[src/rtl/uart_tx_arbiter.sv]
// uart_tx_arbiter
//   Shares one UART transmitter among NREQ byte sources (index 0 = ALU result).
//   Grants are round-robin, one byte per grant. The arbiter captures the byte,
//   pulses the transmitter start and then waits for tx_done before the next grant.
//
// Ports
//   clk, rst    rising-edge clock, asynchronous active-high reset
//   i_req       per-requester request, held with stable data until its o_ack
//   i_data      flattened request bytes, requester k on i_data[k*N +: N]
//   i_tx_done   one-cycle pulse from the UART TX: byte finished
//   o_ack       one-hot, one-cycle pulse: requester's byte captured
//   o_tx        byte presented to the UART TX (holds the last granted byte)
//   o_tx_start  one-cycle pulse: start UART transmission
//   o_busy      high from capture until the transfer ends
//   o_grant     index of the last/current granted requester
//   o_timeout   one-cycle pulse: tx_done never arrived
//
// Configuration macro: TX_TIMEOUT_EN
//   When defined, the WAIT state gives up after TIMEOUT cycles without i_tx_done.
//   When undefined, WAIT holds indefinitely and o_timeout stays 0.
module uart_tx_arbiter #(
  parameter int N       = 8,
  parameter int NREQ    = 3,
  parameter int TIMEOUT = 65535
) (
  input  logic              clk,
  input  logic              rst,
  input  logic [NREQ-1:0]   i_req,
  input  logic [NREQ*N-1:0] i_data,
  input  logic              i_tx_done,
  output logic [NREQ-1:0]   o_ack,
  output logic [N-1:0]      o_tx,
  output logic              o_tx_start,
  output logic              o_busy,
  output logic [2:0]        o_grant,
  output logic              o_timeout
);

  typedef enum logic [1:0] {
    IDLE  = 2'd0,
    START = 2'd1,
    WAIT  = 2'd2
  } state_t;

  state_t          state;
  state_t          state_nxt;
  logic [2:0]      ptr;
  logic [2:0]      ptr_nxt;
  logic [2:0]      ptr_adv;
  logic [2:0]      pick;
  logic [N-1:0]    pick_byte;
  logic            any_req;
  logic            timeout_hit;
  logic [NREQ-1:0] ack_nxt;
  logic [N-1:0]    tx_nxt;
  logic            tx_start_nxt;
  logic            busy_nxt;
  logic [2:0]      grant_nxt;
  logic            timeout_nxt;

  // First set request bit searching upward from base, wrapping at NREQ.
  // The request vector is widened to 8 bits so a 3-bit index always fits.
  function automatic logic [2:0] rr_pick(input logic [NREQ-1:0] req, input logic [2:0] base);
    logic [7:0] req_pad;
    logic [3:0] idx;
    logic [2:0] sel;
    logic       found;
    req_pad = 8'(req);
    sel     = 3'd0;
    found   = 1'b0;
    for (int i = 0; i < NREQ; i++) begin
      idx = {1'b0, base} + 4'(i);
      if (idx >= 4'(NREQ)) begin
        idx = idx - 4'(NREQ);
      end else begin
        idx = idx;
      end
      if (!found && req_pad[idx[2:0]]) begin
        sel   = idx[2:0];
        found = 1'b1;
      end else begin
        sel   = sel;
        found = found;
      end
    end
    return sel;
  endfunction

  // Round-robin selection of the next requester and its byte.
  always_comb begin
    any_req   = |i_req;
    pick      = rr_pick(i_req, ptr);
    pick_byte = {N{1'b0}};
    for (int k = 0; k < NREQ; k++) begin
      if (3'(k) == pick) begin
        pick_byte = i_data[k*N +: N];
      end else begin
        pick_byte = pick_byte;
      end
    end
  end

  // Pointer value after a transfer ends: one past the granted requester.
  always_comb begin
    if (o_grant == 3'(NREQ - 1)) begin
      ptr_adv = 3'd0;
    end else begin
      ptr_adv = o_grant + 3'd1;
    end
  end

`ifdef TX_TIMEOUT_EN
  localparam int CW = $clog2(TIMEOUT + 1);
  logic [CW-1:0] wait_cnt;

  // Cycles spent in WAIT; held at zero outside WAIT so it restarts on every entry.
  always_ff @(posedge clk or posedge rst) begin
    if (rst) begin
      wait_cnt <= {CW{1'b0}};
    end else if (state != WAIT) begin
      wait_cnt <= {CW{1'b0}};
    end else if (!i_tx_done && (wait_cnt != CW'(TIMEOUT - 1))) begin
      wait_cnt <= wait_cnt + {{(CW-1){1'b0}}, 1'b1};
    end else begin
      wait_cnt <= wait_cnt;
    end
  end

  // Expiry fires on the TIMEOUT-th WAIT edge; a tx_done on that same edge wins.
  assign timeout_hit = (state == WAIT) && !i_tx_done && (wait_cnt == CW'(TIMEOUT - 1));
`else
  localparam int unused_timeout = TIMEOUT;
  assign timeout_hit = 1'b0;
`endif

  // FSM state register.
  always_ff @(posedge clk or posedge rst) begin
    if (rst) begin
      state <= IDLE;
    end else begin
      state <= state_nxt;
    end
  end

  // FSM next-state logic.
  always_comb begin
    state_nxt = state;
    case (state)
      IDLE: begin
        if (any_req) begin
          state_nxt = START;
        end else begin
          state_nxt = IDLE;
        end
      end
      START: state_nxt = WAIT;
      WAIT: begin
        if (i_tx_done || timeout_hit) begin
          state_nxt = IDLE;
        end else begin
          state_nxt = WAIT;
        end
      end
      default: state_nxt = IDLE;
    endcase
  end

  // FSM output logic: next values of the registered outputs and the rr pointer.
  always_comb begin
    ack_nxt      = {NREQ{1'b0}};
    tx_nxt       = o_tx;
    tx_start_nxt = 1'b0;
    busy_nxt     = o_busy;
    grant_nxt    = o_grant;
    timeout_nxt  = 1'b0;
    ptr_nxt      = ptr;
    case (state)
      IDLE: begin
        if (any_req) begin
          ack_nxt   = NREQ'(1'b1) << pick;
          tx_nxt    = pick_byte;
          grant_nxt = pick;
          busy_nxt  = 1'b1;
        end else begin
          busy_nxt  = o_busy;
        end
      end
      START: tx_start_nxt = 1'b1;
      WAIT: begin
        if (i_tx_done || timeout_hit) begin
          busy_nxt    = 1'b0;
          ptr_nxt     = ptr_adv;
          timeout_nxt = timeout_hit;
        end else begin
          busy_nxt    = o_busy;
        end
      end
      default: ptr_nxt = ptr;
    endcase
  end

  // Output and pointer registers.
  always_ff @(posedge clk or posedge rst) begin
    if (rst) begin
      o_ack      <= {NREQ{1'b0}};
      o_tx       <= {N{1'b0}};
      o_tx_start <= 1'b0;
      o_busy     <= 1'b0;
      o_grant    <= 3'd0;
      o_timeout  <= 1'b0;
      ptr        <= 3'd0;
    end else begin
      o_ack      <= ack_nxt;
      o_tx       <= tx_nxt;
      o_tx_start <= tx_start_nxt;
      o_busy     <= busy_nxt;
      o_grant    <= grant_nxt;
      o_timeout  <= timeout_nxt;
      ptr        <= ptr_nxt;
    end
  end

endmodule

[config.mk]
export PLATFORM = ihp-sg13g2
export DESIGN_NAME = uart_tx_arbiter
export DESIGN_NICKNAME = d
export VERILOG_FILES = /design/src/rtl/uart_tx_arbiter.sv
export SDC_FILE = /design/constraint.sdc
export NUM_CORES = 1
export LEC_CHECK = 0
export ABC_AREA = 1
export BUFFER_PORTS_ARGS = -buffer_cell sg13g2_buf_1
export CAP_MARGIN = 20
export CORE_UTILIZATION = 51
export CTS_CLUSTER_SIZE = 6
export DETAILED_ROUTE_END_ITERATION = 16
export HOLD_SLACK_MARGIN = 0.1
export PLACE_DENSITY = 0.81
export SLEW_MARGIN = 10
export SYNTH_ARGS = -nofsm -noshare
export SYNTH_HDL_FRONTEND = slang
export SYNTH_SLANG_ARGS = --single-unit
[constraint.sdc]
create_clock -name clk -period 2 [get_ports clk]
set_clock_uncertainty 0.15 [all_clocks]
set_input_delay 0.3 -clock clk [delete_from_list [all_inputs] [get_ports clk]]
set_output_delay 0.3 -clock clk [all_outputs]
set_load 0.02 [all_outputs]
==> flow_summary.json, run 1 <==
{
  "dpl_cell_area_sq_mm": 0.002591,
  "dieArea_sq_mm": 0.01024,
  "cp_top_family": "simple AND/OR/NAND/NOR gates",
  "via_count": 1155,
  "critPathMaxFanout": 8,
  "drc": 0,
  "status": "finished, final reports clean",
  "die_w_um": 101.2,
  "overflow": 0,
  "hpwl_um": 3687,
  "cp_slowest_cell": "dfrbpq_1",
  "worstSetupStartpointType": "flip-flop",
  "path_buf_inv": 2,
  "dr.pass1.iters": 4,
  "grt_pass1_wl_um": 7257,
  "holdWs_ns": 0.1256,
  "p_total_uw": 1918,
  "ioPinCount": 47,
  "metal3_length_um": 1961,
  "htree_levels": 2,
  "final_nets": 261,
  "post-cts-setup-buffers": 0,
  "irDropWorstVdd_mv": 6.272,
  "final_layout_size_suffix_gt1_frac": 0.08297,
  "synth_area_sq_mm": 0.002235,
  "setup_tns_ns": 0,
  "min_period_ns": 1.680,
  "diodes": 0,
  "initial_core_util": 0.5290,
  "routed_wl_um": 4445,
  "path_clk_slew_ns": 0.06,
  "synth_seq_area_share": 0.4383,
  "ys_seq_elements": 20,
  "ctsHoldBuffers": 0,
  "clockBufferDepth": 2,
  "fin_ws_ns": 0.3202,
  "core_sq_mm": 0.004226,
  "wl_per_cell_um": 19.41,
  "cts_root_buf": "buf_2",
  "wl_metal2_um": 2388,
  "yosysWarnings": 1,
  "die_y_um": 101.2,
  "avgSynthCellArea_sq_um": 12.77,
  "slowest_delay_ns": 0.29,
  "cts_tree": "built",
  "rows": 17,
  "portBuffers": 44,
  "syn_to_final_growth_pct": 17.94,
  "avgViaCountPerCell": 5.044,
  "ys_types": 19,
  "holdCritPathClass": "primary input to flip-flop",
  "tap-cell-count": 0,
  "tightest_slew_ns": 0.4360,
  "period_share": 0.8399,
  "cts_sinks": 20,
  "setup_viol": 0,
  "cts-buffers-inserted": 5,
  "grt_max_degree": 9,
  "crit_top_cell": "nand2_1",
  "fin_area_sq_mm": 0.002636,
  "hold_viol": 0,
  "critPathCaptureType": "flip-flop",
  "grtUsageTotal": 0.06289,
  "grt_pass1_vias": 1173,
  "maxSlewViolCount": 0,
  "post_cts_resize_count": 0,
  "drv_fanout": 0,
  "globalplace.congestion": 0.5380,
  "required_ns": 1.92,
  "maxCapViolCount": 0,
  "dr_wl_metal4_um": 96,
  "relSlewSlack": 0.8261,
  "rsz0062_at_grt": "no",
  "pre_cts_ws_ns": 0.3441,
  "cp_data_arrival_time_ns": 1.60,
  "p_leak_uw": 0.1059,
  "drt_iter0_drc": 46,
  "critPathKind": "flip-flop to flip-flop",
  "crit_chain": "inv_2 -> nand2_1 -> nand2_1 -> nand3_1 -> nand2_1 -> nand2_1 -> nand4_1 -> nand3_1 -> nand2_2 -> nor2_2 -> buf_1 -> nand3_1 -> nand2_1",
  "p_per_area_mw_per_mm2": 727.4,
  "fmaxAchievable_mhz": 595.3,
  "antenna_found_initial": 0,
  "worstSkewPairLatency_ns": 0.18,
  "postSynthCellCount": 175,
  "antenna_left": 0
}
-- flip-flops by register name, summed over array words and instances (netlist names) --
name and count:
o_tx 8, o_busy 1, o_tx_start 1, state 2, o_grant 2, ptr 3
o_ack 3
-- worst reg2reg max path: cells and delay by family, from the launching register on --
| kind | cells | stage delay [ns] |
|---|---|---|
| flops | 1 | 0.29 |
| simple gates | 11 | 0.88 |
| buf+inv | 2 | 0.26 |
-- layer usage --
layer,up-vias,global-route usage,share of wire
Metal5,-,0,0
Metal4,0,0,0.022
Metal3,20,0.09679,0.44
Metal2,462,0.1640,0.54
Metal1,673,-,-
-- final timing paths --
check	startpoint	endpoint	slack, ns	depth (start not counted)
max	ptr[1]	o_tx[6]	0.32	13
min	i_data[7]	o_tx[7]	0.13	3
max reg2reg	ptr[1]	o_tx[6]	0.32	13
min reg2reg	state[1]	o_tx_start	0.16	1
max in group asynchronous	rst	ptr[2]	1.14	3
min in group asynchronous	rst	o_busy	0.26	2
-- layout make-up --
cell class	count	area, sq um
multi-input cells	131	1107
repair buffers	52	377.4
tie cells	2	14.52
flip-flops and latches	20	979.8
clock buffers	5	45.36
fillers	253	1589
inverters	19	112.5
-- cells by family (layout without fill, tap and decap cells) --
| family | count (synthesis) | in the layout | share of synthesized area |
|---|---|---|---|
| buffers and inverters | 23 | 76 | 0.06331 |
| AND/OR/NAND/NOR | 116 | 116 | 0.4294 |
| XOR/XNOR | 1 | 1 | 0.006494 |
| flip-flops | 20 | 20 | 0.4383 |
| AO/OA/AOI/OAI | 14 | 14 | 0.05925 |
| other | 1 | 2 | 0.003247 |
-- cells in the mapped netlist --
cell type / instances / area (sq um)
nor2_1: 17 / 123.4
nand2b_1: 1 / 9.072
xnor2_1: 1 / 14.52
nor3_1: 4 / 36.29
nand3_1: 19 / 172.4
a21oi_2: 1 / 14.52
inv_2: 2 / 14.52
inv_4: 1 / 10.89
nand2_2: 7 / 76.20
nand4_1: 2 / 21.77
nor2_2: 3 / 32.66
buf_1: 4 / 29.03
nand2_1: 46 / 333.8
o21ai_1: 7 / 63.50
inv_1: 16 / 87.09
tielo: 1 / 7.258
a21oi_1: 6 / 54.43
nor2b_1: 17 / 154.2
dfrbpq_1: 20 / 979.8
-- metrics by stage --
step,util,instances
finish,0.6239,229
global route,0.6239,229
CTS,0.6239,229
detailed placement,0.6131,224
global placement,0.6131,224
floorplan,-,176
-- power breakdown --
group	switching, uW	internal (uW)
sequential	73.5	807
combinational	604	302
clock	81.3	49.8
total	759	1160
-- cells in the final DEF (no fill, tap or decap) --
master,instances
buf_1,52
nand2_1,46
dfrbpq_1,20
nand3_1,19
nor2_1,17
nor2b_1,17
inv_1,16
o21ai_1,7
nand2_2,7
a21oi_1,6
buf_2,5
nor3_1,4
nor2_2,3
inv_2,2
nand4_1,2
tielo,2
inv_4,1
xnor2_1,1
a21oi_2,1
nand2b_1,1
(Power assumes the default switching activity.)
==> run 2: changes to the inputs <==
==> constraint.sdc (replaced) <==
create_clock -name clk -period 1.7 [get_ports clk]
set_clock_uncertainty 0.15 [all_clocks]
set_input_delay 0.255 -clock clk [delete_from_list [all_inputs] [get_ports clk]]
set_output_delay 0.255 -clock clk [all_outputs]
set_load 0.02 [all_outputs]
==> run 2 against run 1 <==
Effect of this change: total power up 24%; combinational power up 31%; worst setup slack worse by 0.19 ns; sequential cell count stayed put; largest power group unchanged; cell count increased by 5.7%; core utilization is 4.9 points higher.
==> flow_summary.json, run 2 (same netlist as run 1, synthesis figures left out) <==
{
  "status": "finished, final reports clean",
  "hold_viol": 0,
  "via_count": 1231,
  "htree_levels": 2,
  "cp_slowest_cell": "dfrbpq_2",
  "critPathKind": "flip-flop to flip-flop",
  "diodes": 0,
  "die_w_um": 101.2,
  "fmaxAchievable_mhz": 637.7,
  "dpl_cell_area_sq_mm": 0.002629,
  "largest_reg_flops": 8,
  "p_comb_frac": 0.498,
  "cts_tree": "built",
  "grt_pass1_wl_um": 7408,
  "antenna_left": 0,
  "grt_pass1_vias": 1240,
  "drc": 0,
  "worstSkewPairLatency_ns": 0.18,
  "worstHoldStart": "i_tx_done",
  "globalplace.congestion": 0.5550,
  "portBuffers": 44,
  "worstSetupStartpointType": "flip-flop",
  "clockBufferDepth": 2,
  "die_y_um": 101.2,
  "r2r_start": "ptr[1]",
  "switching_power_uw": 927.3,
  "relSlewSlack": 0.8199,
  "cts_root_buf": "buf_2",
  "startpoint": "ptr[1]",
  "final_layout_size_suffix_gt1_frac": 0.1157,
  "irDropWorstVdd_mv": 12.77,
  "grt_max_degree": 9,
  "avgViaCountPerCell": 5.087,
  "holdWs_ns": 0.1362,
  "period_share": 0.9224,
  "path_buf_inv": 3,
  "dr.pass1.iters": 4,
  "routed_wl_um": 4557,
  "wl_per_cell_um": 18.83,
  "antenna_found_initial": 0,
  "tightest_slew_ns": 0.4516,
  "tap-cell-count": 0,
  "internal-power_uw": 1457,
  "drv_fanout": 0,
  "p_per_area_mw_per_mm2": 838.7,
  "overflow": 0,
  "cp_data_arrival_time_ns": 1.48,
  "maxCapViolCount": 0,
  "mostFrequentLayoutCell": "buf_1",
  "fin_area_sq_mm": 0.002843,
  "p_leak_uw": 0.1027,
  "rows": 17,
  "regMostFlops": "o_tx",
  "dieArea_sq_mm": 0.01024,
  "swShare": 0.3889,
  "clkPwrFrac": 0.063,
  "min_period_ns": 1.568,
  "path_clk_slew_ns": 0.05,
  "setup_tns_ns": 0,
  "grtUsageTotal": 0.06319,
  "critPathMaxFanout": 8,
  "final_nets": 274,
  "critPathCaptureType": "flip-flop",
  "crit_chain": "nor2_2 -> nand2_2 -> nand2_2 -> inv_1 -> nand3_1 -> nand2_2 -> nor2_1 -> nand3_1 -> nand2_2 -> buf_4 -> buf_1 -> nand2_1 -> nand2_1 -> nor2_1 -> nand2_1",
  "holdCritPathClass": "primary input to flip-flop",
  "syn_to_final_growth_pct": 27.19,
  "crit_top_cell": "nand2_2",
  "cts-buffers-inserted": 5,
  "finish.utilization": 0.6728,
  "ioPinCount": 47,
  "setup_viol": 0,
  "initial_core_util": 0.5290,
  "drt_iter0_drc": 33,
  "cp_top_family": "simple AND/OR/NAND/NOR gates",
  "reg_top3": "o_tx: 8 flops, o_ack: 3 flops, ptr: 3 flops",
  "required_ns": 1.62,
  "seqPwrFrac": 0.439,
  "maxSlewViolCount": 0,
  "p_total_uw": 2384,
  "final_cell_mix": "54 x buf_1, 45 x nand2_1, 19 x nand3_1, 17 x nor2b_1, 17 x dfrbpq_1",
  "cts_sinks": 20,
  "slowest_delay_ns": 0.23,
  "hpwl_um": 3645,
  "core_sq_mm": 0.004226
}
[run 2: worst register-to-register path, delay by kind of cell, from the launching register on]
| family | cells | stage delay [ns] |
|---|---|---|
| buffers and inverters | 3 | 0.24 |
| AND/OR/NAND/NOR | 12 | 0.84 |
| flip-flops | 1 | 0.23 |
[run 2: metrics by stage]
stage / setup slack (ns) / cells
floorplan: 0.2649 / 176
global placement: 0.01811 / 226
detailed placement: -0.002259 / 226
CTS: 0.01683 / 239
global route: -0.009256 / 242
finish: 0.1319 / 242
[run 2: repair_timing]
action,in CTS,in global routing
endpoints found under the setup margin,2,11
setup buffers,0,3
resized for setup,1,6
hold buffers,8,0
hold endpoints to repair,8,0
pin swaps,0,3
[run 2: area by class of cell]
cell class	count	area [sq um]
clock buffers	5	45.36
fillers	220	1383
inverters	19	114.3
multi-input cells	131	1114
flip-flops and latches	20	985.2
tie cells	2	14.52
repair buffers	65	569.7
[run 2: per-layer routing]
metal   routed length (um)  track usage  up-vias
Metal4                  69            0        0
Metal5                   0            0        -
Metal1                   -            -      698
Metal2                2490       0.1607      512
Metal3                1997       0.1002       21
[run 2: path summary, 6_finish.rpt]
path                                    to  slack [ns]  depth (start not counted)
max in group asynchronous       o_grant[1]        0.85                          3
min in group asynchronous          o_tx[1]        0.25                          2
worst min-delay path              state[1]        0.14                          4
worst max register to register     o_tx[1]        0.13                         15
worst min register to register  o_tx_start        0.14                          1
worst max-delay path               o_tx[1]        0.13                         15
[run 2: power groups by stage]
stage | logic [uW] | clock network [uW] | registers [uW]
2_1_floorplan | 684 | 0 | 1120
3_3_place_gp | 1120 | 0 | 1050
3_5_place_dp | 1140 | 0 | 1050
4_1_cts | 1150 | 157 | 1040
5_1_grt | 1330 | 174 | 1060
6_report | 1190 | 151 | 1050
==> run 3: changes to the inputs <==
--- a/config.mk
+++ b/config.mk
@@ -8,11 +8,11 @@
 export ABC_AREA = 1
 export BUFFER_PORTS_ARGS = -buffer_cell sg13g2_buf_1
 export CAP_MARGIN = 20
-export CORE_UTILIZATION = 51
+export CORE_ASPECT_RATIO = 1.5
+export CORE_UTILIZATION = 30
 export CTS_CLUSTER_SIZE = 6
 export DETAILED_ROUTE_END_ITERATION = 16
 export HOLD_SLACK_MARGIN = 0.1
-export PLACE_DENSITY = 0.81
 export SLEW_MARGIN = 10
 export SYNTH_ARGS = -nofsm -noshare
 export SYNTH_HDL_FRONTEND = slang
==> run 3 against run 2 <==
Effect of this change: fmax rose by 0.83%; non-clock buffer count decreased by 1; die area is 45% higher; total power grew 1.6%; global-route usage is 1.5 points lower; critical endpoint is now o_tx[7]; clock power rose by 36%; sequential cell count did not move; sequential power barely moved.
==> flow_summary.json, run 3 (same netlist as run 1, synthesis figures left out) <==
{
  "mostFrequentLayoutCell": "buf_1",
  "antenna_found_initial": 0,
  "final_nets": 273,
  "fmaxAchievable_mhz": 643.0,
  "cts_sinks": 20,
  "hold_viol": 0,
  "worstHoldPathCells": 1,
  "die_w_um": 105.5,
  "maxCapViolCount": 0,
  "p_leak_uw": 0.2770,
  "r2r_setup_slack_ns": 0.14,
  "min_period_ns": 1.555,
  "min_to": "o_tx_start",
  "tightest_slew_ns": 0.4712,
  "irDropWorstVdd_mv": 8.371,
  "rr_worst_depth": 13,
  "crit_chain": "nor2_2 -> nor2_1 -> nor2_1 -> o21ai_1 -> nand2_1 -> nor2_1 -> nand3_1 -> nand2_2 -> buf_4 -> nand2_1 -> nand2_1 -> nor2_1 -> nand2_1",
  "period_share": 0.9148,
  "overflow": 0,
  "diodes": 0,
  "largest_reg_flops": 8,
  "clockBufferDepth": 2,
  "final_cell_mix": "53 x buf_1, 45 x nand2_1, 19 x nand3_1, 18 x dfrbpq_1",
  "reg_top3": "o_tx: 8 flops, o_ack: 3 flops, ptr: 3 flops",
  "antenna_left": 0,
  "critPathCaptureType": "flip-flop",
  "routed_wl_um": 4920,
  "portBuffers": 44,
  "status": "finished, final reports clean",
  "path_clk_slew_ns": 0.04,
  "rows": 27,
  "maxSlewViolCount": 0,
  "globalplace.congestion": 0.5129,
  "relSlewSlack": 0.8121,
  "cts-buffers-inserted": 5,
  "via_count": 1225,
  "dr.pass1.iters": 4,
  "drt_iter0_drc": 66,
  "cp_data_arrival_time_ns": 1.48,
  "die_y_um": 140.7,
  "critPathKind": "flip-flop to flip-flop",
  "setup_viol": 0,
  "drv_fanout": 0,
  "grt_pass1_wl_um": 7646,
  "final_layout_size_suffix_gt1_frac": 0.1037,
  "initial_core_util": 0.3125,
  "dpl_cell_area_sq_mm": 0.002616,
  "hpwl_um": 4038,
  "core_sq_mm": 0.007152,
  "nFillCells": 482,
  "worstReg2RegEnd": "o_tx[7]",
  "dieArea_sq_mm": 0.01484,
  "syn_to_final_growth_pct": 28.00,
  "setup_tns_ns": 0,
  "regMostFlops": "o_tx",
  "holdCritPathClass": "flip-flop to flip-flop",
  "htree_levels": 2,
  "fin_area_sq_mm": 0.002861,
  "tap-cell-count": 0,
  "worstSkewPairLatency_ns": 0.18,
  "p_per_area_mw_per_mm2": 846.6,
  "grt_pass1_vias": 1254,
  "rsz0062_at_grt": "no",
  "grtUsageTotal": 0.04785,
  "critPathMaxFanout": 8,
  "required_ns": 1.62,
  "cp_slowest_cell": "dfrbpq_1",
  "worstSetupStartpointType": "flip-flop",
  "avgViaCountPerCell": 5.083,
  "drc": 0,
  "cts_root_buf": "buf_4",
  "worstHoldStart": "state[1]",
  "r2r_start": "ptr[2]",
  "slowest_delay_ns": 0.24,
  "wl_per_cell_um": 20.41,
  "grt_max_degree": 9,
  "ioPinCount": 47,
  "cts_tree": "built"
}
[run 3: changes by cell type in the layout (fill, tap and decap cells not counted)]
| cell | delta |
|---|---|
| buf_1 | -1 |
| inv_1 | +1 |
| dfrbpq_2 | -1 |
| nor2_1 | +1 |
| nor2_2 | -1 |
| buf_4 | +6 |
| buf_2 | -6 |
| dfrbpq_1 | +1 |
| inv_2 | -1 |
[run 3: final cells by class]
class | count | area (sq um) | area share
clock buffer | 5 | 72.58 | 0.02536
inverter | 19 | 112.5 | 0.03932
multi-input combinational | 131 | 1110 | 0.3881
sequential | 20 | 983.4 | 0.3437
tie | 2 | 14.52 | 0.005073
timing repair buffer | 64 | 567.9 | 0.1985
[run 3: worst max-delay path by stage]
| stage | from | to | cells after the start |
|---|---|---|---|
| 3_5_place_dp | ptr[0] | o_tx[0] | 13 |
| 3_3_place_gp | ptr[0] | o_tx[0] | 13 |
| 2_1_floorplan | ptr[0] | o_tx[0] | 11 |
| 4_1_cts | ptr[0] | o_tx[0] | 13 |
| 6_report | ptr[2] | o_tx[7] | 13 |
| 5_1_grt | ptr[0] | o_tx[0] | 13 |
[run 3: report_power, final]
group	internal, uW	switching (uW)
Sequential	957	93.2
Clock	108	97.9
Combinational	431	734
[run 3: layer usage]
layer   wire, um  track usage  vias to the layer above
Metal1         -            -                      702
Metal2      2865       0.1301                      503
Metal3      1943      0.06830                       20
Metal4       111            0                        0
Metal5         0            0                        -
[run 3: timing repair]
item | CTS | global route
endpoints found under the setup margin | 0 | 9
gates resized for setup | 0 | 6
hold buffers | 8 | 0
endpoints found under the hold margin | 8 | 0
setup buffers | 0 | 3
[run 3: through the flow]
stage | power (uW) | utilization | hold WS (ns) | setup slack [ns] | cells
after detailed placement | 2182 | 0.3658 | 0.1135 | 0.03824 | 225
after global routing | 2632 | 0.4001 | 0.1433 | 0.008666 | 241
final | 2422 | 0.4001 | 0.1245 | 0.1448 | 241
after global placement | 2173 | 0.3658 | 0.1097 | 0.04294 | 225
after CTS | 2402 | 0.3942 | 0.1249 | 0.01793 | 238
after floorplan | 1808 | - | 0.1026 | 0.2649 | 176
[run 3: critical path: cells and delay by family (launching register included)]
family | cells | cell delay [ns]
AO/OA/AOI/OAI | 1 | 0.10
AND/OR/NAND/NOR | 11 | 0.83
flip-flops | 1 | 0.24
buffers and inverters | 1 | 0.13
